===== config.mk =====
export PLATFORM = ihp-sg13g2
export DESIGN_NAME = ib_fifo_dual
export DESIGN_NICKNAME = d
export VERILOG_FILES = /design/src/rtl/ib_pkg.sv /design/src/rtl/ib_fifo_ram_2w2r.sv /design/src/rtl/ib_fifo_dual.sv
export SDC_FILE = /design/constraint.sdc
export NUM_CORES = 2
export LEC_CHECK = 0
export ABC_AREA = 1
export BUFFER_PORTS_ARGS = -buffer_cell sg13g2_buf_2
export CORE_AREA = 24 24 542 545
export DETAILED_ROUTE_END_ITERATION = 10
export DIE_AREA = 0 0 566 569
export HOLD_SLACK_MARGIN = 0.06
export PLACE_DENSITY = 0.77
export SYNTH_ARGS = -nofsm -noshare
export SYNTH_HDL_FRONTEND = slang
export SYNTH_SLANG_ARGS = --single-unit

===== constraint.sdc =====
create_clock -name clk -period 7.6 [get_ports clk]
set_input_delay 1.14 -clock clk [delete_from_list [all_inputs] [get_ports clk]]
set_output_delay 1.14 -clock clk [all_outputs]
set_load 0.005 [all_outputs]

===== src/rtl/ib_pkg.sv =====
// Shared types for the dual-issue instruction buffer.
// Entry width, default depth and two-lane request encodings.
package ib_pkg;

  localparam int IB_ENTRY_W = 71;
  localparam int IB_DEPTH   = 16;

  typedef logic [IB_ENTRY_W-1:0] ib_entry_t;

  typedef enum logic [1:0] {
    LANES_NONE = 2'b00,
    LANES_ONE  = 2'b01,
    LANES_TWO  = 2'b11
  } lanes_e;

  // 2'b10 is not a legal form and counts as no lanes
  function automatic logic [1:0] lane_cnt(input logic [1:0] v);
    unique case (v)
      LANES_ONE: lane_cnt = 2'd1;
      LANES_TWO: lane_cnt = 2'd2;
      default:   lane_cnt = 2'd0;
    endcase
  endfunction

endpackage


===== src/rtl/ib_fifo_ram_2w2r.sv =====
// Instruction buffer storage: two write ports, two async read ports.
// Array is not reset; pointers in the parent decide what is live.
module ib_fifo_ram_2w2r #(
  parameter int DATA_W = 71,
  parameter int DEPTH  = 16,
  parameter int ADDR_W = $clog2(DEPTH)
) (
  input  logic              clk,
  input  logic              we0,
  input  logic [ADDR_W-1:0] waddr0,
  input  logic [DATA_W-1:0] wdata0,
  input  logic              we1,
  input  logic [ADDR_W-1:0] waddr1,
  input  logic [DATA_W-1:0] wdata1,
  input  logic [ADDR_W-1:0] raddr0,
  output logic [DATA_W-1:0] rdata0,
  input  logic [ADDR_W-1:0] raddr1,
  output logic [DATA_W-1:0] rdata1
);

  logic [DATA_W-1:0] mem [DEPTH];

  always_ff @(posedge clk) begin
    if (we0) mem[waddr0] <= wdata0;
    if (we1) mem[waddr1] <= wdata1;
  end

  assign rdata0 = mem[raddr0];
  assign rdata1 = mem[raddr1];

endmodule


===== src/rtl/ib_fifo_dual.sv =====
// Dual-issue instruction buffer between fetch and the two decoders.
// Two-wide push/pop with same-cycle bypass into registered outputs.
module ib_fifo_dual
  import ib_pkg::*;
#(
  parameter int DATA_W = IB_ENTRY_W,
  parameter int DEPTH  = IB_DEPTH,
  parameter int ADDR_W = $clog2(DEPTH)
) (
  input  logic              clk,
  input  logic              rst,
  input  logic              flush,
  input  logic              stall,
  input  logic [1:0]        wr_valid,
  input  logic [DATA_W-1:0] wr_data0,
  input  logic [DATA_W-1:0] wr_data1,
  output logic              wr_ready,
  input  logic [1:0]        rd_en,
  output logic [DATA_W-1:0] rd_data0,
  output logic [DATA_W-1:0] rd_data1,
  output logic [1:0]        rd_valid,
  output logic [ADDR_W:0]   count,
  output logic              empty,
  output logic              overflow
);

  localparam int CW = ADDR_W + 1;

  logic [ADDR_W-1:0] wptr, rptr;
  logic [1:0]        nwr_req, nwr, nrd;
  logic [1:0]        npop, nsto, nbyp, nput;
  logic [CW-1:0]     avail;
  logic              ovf_hit;
  logic              we0, we1;
  logic [DATA_W-1:0] wdata0;
  logic [DATA_W-1:0] mem_d0, mem_d1;
  logic [DATA_W-1:0] src0, src1;

  assign wr_ready = (count <= CW'(DEPTH - 2));
  assign empty    = (count == '0);

  always_comb begin
    nwr_req = lane_cnt(wr_valid);
    ovf_hit = !wr_ready && (nwr_req != 2'd0);
    nwr     = wr_ready ? nwr_req : 2'd0;
    nrd     = stall ? 2'd0 : lane_cnt(rd_en);
    avail   = count + CW'(nwr);
    npop    = (avail < CW'(nrd)) ? avail[1:0] : nrd;
    // stored entries are older than this cycle's push
    nsto    = (count < CW'(npop)) ? count[1:0] : npop;
    nbyp    = npop - nsto;
    nput    = nwr - nbyp;
    we0     = !flush && (nput != 2'd0);
    we1     = !flush && (nput == 2'd2);
    wdata0  = (nbyp == 2'd0) ? wr_data0 : wr_data1;
    src0    = (count != '0) ? mem_d0 : wr_data0;
    src1    = mem_d1;
    if (count == CW'(1)) src1 = wr_data0;
    else if (count == '0) src1 = wr_data1;
  end

  ib_fifo_ram_2w2r #(
    .DATA_W (DATA_W),
    .DEPTH  (DEPTH),
    .ADDR_W (ADDR_W)
  ) u_ram (
    .clk    (clk),
    .we0    (we0),
    .waddr0 (wptr),
    .wdata0 (wdata0),
    .we1    (we1),
    .waddr1 (wptr + ADDR_W'(1)),
    .wdata1 (wr_data1),
    .raddr0 (rptr),
    .rdata0 (mem_d0),
    .raddr1 (rptr + ADDR_W'(1)),
    .rdata1 (mem_d1)
  );

  always_ff @(posedge clk or posedge rst) begin
    if (rst) begin
      wptr     <= '0;
      rptr     <= '0;
      count    <= '0;
      overflow <= 1'b0;
    end else if (flush) begin
      wptr     <= '0;
      rptr     <= '0;
      count    <= '0;
      overflow <= 1'b0;
    end else begin
      wptr     <= wptr + ADDR_W'(nput);
      rptr     <= rptr + ADDR_W'(nsto);
      count    <= count + CW'(nwr) - CW'(npop);
      overflow <= overflow | ovf_hit;
    end
  end

  always_ff @(posedge clk or posedge rst) begin
    if (rst) begin
      rd_data0 <= '0;
      rd_data1 <= '0;
      rd_valid <= 2'b00;
    end else if (flush) begin
      rd_data0 <= '0;
      rd_data1 <= '0;
      rd_valid <= 2'b00;
    end else if (!stall) begin
      rd_valid <= {npop == 2'd2, npop != 2'd0};
      rd_data0 <= (npop != 2'd0) ? src0 : '0;
      rd_data1 <= (npop == 2'd2) ? src1 : '0;
    end
  end

endmodule


# After elaboration in Yosys (flattened, before gate mapping)

Memories as Yosys holds them, arrays and structs flattened.
Index checks and enable logic that the tools add are counted.

Register bits after elaboration: 158
Latch bits: 0
Bits in writable memories: 1,136
ROM bits: 0
Input port bits: 150
Output and inout port bits: 152
Logic and storage cells: 65
Memories: 1

Memory list:

| memory    | depth | width | read ports | clocked after memory_dff | wr ports | RTL line               | text |
|---|---|---|---|---|---|---|---|
| u_ram.mem | 16    | 71    | 2          | 0                        | 2        | ib_fifo_ram_2w2r.sv:21 | `logic [DATA_W-1:0] mem [DEPTH];` |

Add/subtract/negate cells: 8
Multipliers: 0
Divide/modulo/power cells: 0
Order comparisons: 3
Equal/unequal tests: 8
Shift-type cells: 0
Muxes and demuxes: 26
Bitwise operators: 1
Reductions and logical operators: 11

Operators with widths:

| operator              | count |
|---|---|
| $mux W71              | 10 |
| $mux W2               | 6 |
| $lt A5 B2 Y1          | 2 |
| $add A4 B1 Y4 const B | 2 |
| $add A4 B2 Y4         | 2 |
| $eq A2 B2 Y1 const B  | 4 |
| $mux W4               | 2 |
| $pmux W2 S2           | 2 |
| $reduce_bool A2 Y1    | 3 |
| $add A5 B2 Y5         | 1 |
| $eq A5 B1 Y1 const B  | 1 |
| $le A5 B4 Y1 const B  | 1 |
| $logic_not A5 Y1      | 1 |
| $mux W1               | 5 |
| $mux W5               | 1 |
| $reduce_bool A5 Y1    | 1 |
| $sub A5 B2 Y5         | 1 |
| $eq A2 B1 Y1 const B  | 2 |
| $sub A2 B2 Y2         | 2 |
| $logic_and A1 B1 Y1   | 3 |
| $logic_not A1 Y1      | 2 |
| $logic_not A2 Y1      | 1 |
| $ne A2 B2 Y1 const B  | 1 |
| $or A1 B1 Y1          | 1 |

# Logic depth before layout (Yosys ltp)

Word-level depth: 14
Depth in mapped cells: 29
Mapped depth without buffers: 21

# Cells and area by module

A second synthesis with hierarchy kept.

Cells, all modules: 14,328
Area, all modules: 172,411.1 µm²

Modules (own cells, without submodules):

| module           | times used | cells an instance | area an instance (µm²) | seq. area each (µm²) |
|---|---|---|---|---|
| ib_fifo_ram_2w2r | 1          | 13,064            | 155,441.5              | 55,651.3 |
| ib_fifo_dual     | 1          | 1,264             | 16,969.6               | 7,740.2 |

# Least setup slack after synthesis

No wires, ideal clock.

Path type: input port to flip-flop
Start: input wr_valid[0]
End: memory u_ram.mem[4][56]
Setup time: 122 ps
Arrival time: 2,994 ps
Data required time: 7,478 ps
Setup slack: 4,484 ps
Stages on the path: 26
Path buffers: 7
Cell sequence: inv_1 > nor3_2 > nand2_2 > xnor2_1 > nand2b_2 > nand2_2 > nand3_1 > nand2_2 > nand3_1 > nand2_2 > nand2_2 > buf_8 > nor3_2 > nor2_2 > nand2_2 > buf_16 > buf_16 > o21ai_1 > buf_8 > buf_16 > nand2_2 > nand2_2 > buf_16 > buf_16 > o21ai_1 > nand2_2

RTL lines:

| what        | RTL line               | text |
|---|---|---|
| from (decl) | ib_fifo_dual.sv:14     | `input logic [1:0] wr_valid,` |
| to (decl)   | ib_fifo_ram_2w2r.sv:21 |  |

==> flow_metrics.py <==
metrics = {
    "timing": {
        "tightest_slew_ps": 998,
        "final.setup.tns_ps": 0,
        "period_needed_ps": 4840,
        "fmax_mhz": 207,
        "finalWorstSetupSlack_ps": 2760,
        "drv_slew": 0,
        "drv_fanout": 1,
        "setup_violations": 0,
        "rsz0062_at_grt": "no",
        "fin_skew_ps": 18.9,
        "slew_headroom": 0.602,
        "post-route-period-util": 0.637,
        "hold_viol": 0,
    },
    "pwr": {
        "power_mw": 22.6,
        "p_clk_frac": 0.280,
        "pwr-share-seq": 0.525,
        "peakVddDrop_v": 0.00525,
        "power_leakage_nw": 6630,
        "p_sw_frac": 0.265,
        "p_comb_frac": 0.194,
        "p_int_mw": 16.6,
        "power_density_mw_per_mm2": 129,
        "p_sw_mw": 6.00,
    },
    "floorplan": {
        "die_area_mm2": 0.322,
        "die_w_um": 566,
        "tap_cells": 0,
        "io_pins": 302,
        "core_mm2": 0.268,
        "rows": 137,
        "floorplan.initialDensity": 0.596,
        "die_y_um": 569,
    },
    "worst_setup_path": {
        "start_kind": "input port",
        "reg2reg_depth": 16,
        "cp_max_fo": 8,
        "path_class": "input port to flip-flop",
        "crit-reg2reg-launch": "count[2]",
        "r2r-end": "rd_data1[35]",
        "worstPathArrival_ps": 5170,
        "r2r_slack_ps": 3050,
        "cp-end-kind": "flip-flop",
        "worst-endpoint-required_ps": 7930,
    },
    "run_status": {
        "violations": "max-fanout violations",
        "outcome": "finished, violations left",
    },
    "synth": {
        "synth_top_area_cell": "dfrbpq_1",
        "synth_top_area_share": 0.397,
        "postSynthCellCount": 11914,
        "synth_area_mm2": 0.160,
        "synth.distinct_cells": 34,
        "synth_warnings": 1,
        "ys_seq_area_frac": 0.397,
        "synth_area_leaders": "dfrbpq_1 (40%), nand2_1 (13%), nand3_1 (10%)",
        "synth_seq_cells": 1294,
        "avgSynthCellArea_um2": 13.4,
    },
    "layout": {
        "num_antenna_cells": 0,
        "seq_area_mm2": 0.0634,
        "nNetsFinal": 14094,
        "layout-drive-gt1-share": 0.0520,
        "fin_util": 0.652,
        "multi_input_area_mm2": 0.0761,
        "area_growth_pct": 9.39,
        "final_common_cell": "nand2_1",
        "final_cell_mix": "nand2_1 (2883), nand3_1 (1837), buf_1 (1769)",
        "fill_cells": 14147,
    },
    "placed_design": {
        "hpwlAfterDp_um": 412000,
        "portBuffers": 301,
        "dp_slack_ps": 2500,
        "routabilityCongestion": 0.588,
    },
    "routing": {
        "wl_metal2_um": 206000,
        "postRouteAntennaNets": 0,
        "firstDrtPassIters": 5,
        "drt-initial-drc-count": 11819,
        "metal4_length_um": 79100,
        "avgViaCountPerCell": 7.19,
        "vias": 100323,
        "drt-total-wl_um": 530000,
        "drc": 0,
        "routedWlPerCell_um": 38.0,
        "wl_metal3_um": 236000,
    },
    "clocking": {
        "max-clock-path-buffers": 4,
        "clock-sinks": 1294,
        "cts_hold_buf": 0,
        "cts_tree": "done",
        "cts_root_buffer": "buf_16",
        "cts_resized": 0,
        "clkTransAtPathRegs_ps": 30,
        "htree_levels": 5,
        "clock_latency_ps": 460,
        "cts_buffers": 211,
        "postCtsSetupBuffers": 0,
    },
    "global_routing": {
        "grt_usage": 0.203,
        "grt_max_degree": 17,
        "grt_pass1_wl_um": 752000,
        "grt_antenna_before_repair": 0,
        "first_global_vias": 89775,
        "globalRoute.totalOverflow": 0,
    },
    "min_path": {
        "worstHoldEndpoint": "rd_data0[4]",
        "hold_path.class": "flip-flop to flip-flop",
        "holdPathStages": 2,
        "min_from": "rd_data0[4]",
    },
    "job": {
        "maxCapViolCount": 0,
    },
}
cell usage after synthesis, drive strengths merged:
cell	count
o21ai	1507
a22oi	771
tiehi	1
nand4	83
buf	1392
a21o	1
nand3b	1
xor2	3
nand3	1837
nor4	5
or2	2
nor3	13
dfrbpq	1294
and2	11
inv	334
a21oi	351
nand2	3063
a221oi	116
nand2b	6
nor2	1091
nor2b	29
xnor2	3
kinds of logic after synthesis:
logic type	count (synthesis)	share of synthesized area
DFF	1294	0.397
other	1	0.0000454
and+or+nand+nor	6141	0.307
buffers and inverters	1726	0.127
xor gates and xnor gates	6	0.000545
AOI/OAI and AO/OA	2746	0.169
worst max-delay path, cell delays in order:
cell	delay (ps)
buf_2	60
inv_1	50
nor3_2	130
nand2_2	100
xnor2_1	150
nand2b_2	90
nand2_2	60
nand4_1	150
nand2_2	100
nand2_2	70
nand3_1	70
nand2_1	80
nor2_2	190
nand2_2	120
buf_1	170
buf_1	180
nor2b_1	620
buf_1	310
inv_4	50
buf_1	140
buf_1	300
buf_1	210
buf_1	200
buf_1	190
nor2_1	110
o21ai_1	70
nand2_1	50
power groups by stage:
stage,clock [mW],sequential [mW],combinational [mW]
floorplan,0,11.6,2.96
CTS,6.26,11.8,4.23
detailed placement,0,11.9,4.19
finish,6.35,11.9,4.40
global route,6.51,12.0,4.74
global placement,0,11.9,4.05
state kept, by name (all words and copies together), names as in the netlist:
signal	flops
wptr	4
rd_data0	71
count	5
rd_data1	71
u_ram.mem	1136
overflow	1
rptr	4
rd_valid	2
per-stage QoR:
step           hold WS, ps  cell area [um^2]  std cells
2_1_floorplan          279            168000      13049
3_3_place_gp           284            165000      13731
3_5_place_dp           288            165000      13731
4_1_cts                297            175000      13945
5_1_grt                310            175000      13945
6_report               295            175000      13945
layer usage:
metal | share of wire | global-route usage
Metal5 | 0.017 | 0.00659
Metal3 | 0.45 | 0.333
Metal4 | 0.15 | 0.0375
Metal2 | 0.39 | 0.448
layout make-up:
cell class	count	share of cell area
clock buffers	213	0.0553
multi-input cells	8893	0.435
repair buffers	2074	0.0892
clock inverters	1	0.0000415
flip-flops and latches	1294	0.363
tie cells	1136	0.0472
inverters	334	0.0106
worst max path at each step:
| stage | from | slack, ps | endpoint | cells past startpoint |
|---|---|---|---|---|
| after global routing | wr_valid[0] | 2740 | u_ram.mem[12][53] | 27 |
| final | wr_valid[0] | 2760 | u_ram.mem[12][53] | 27 |
| after floorplan | rst | 3560 | count[0] | 1 |
| after detailed placement | wr_valid[0] | 2500 | u_ram.mem[12][53] | 27 |
| after CTS | count[3] | 3030 | rd_data1[35] | 16 |
| after global placement | wr_valid[0] | 2620 | u_ram.mem[12][52] | 27 |
Power figures use the tool's default switching activity.
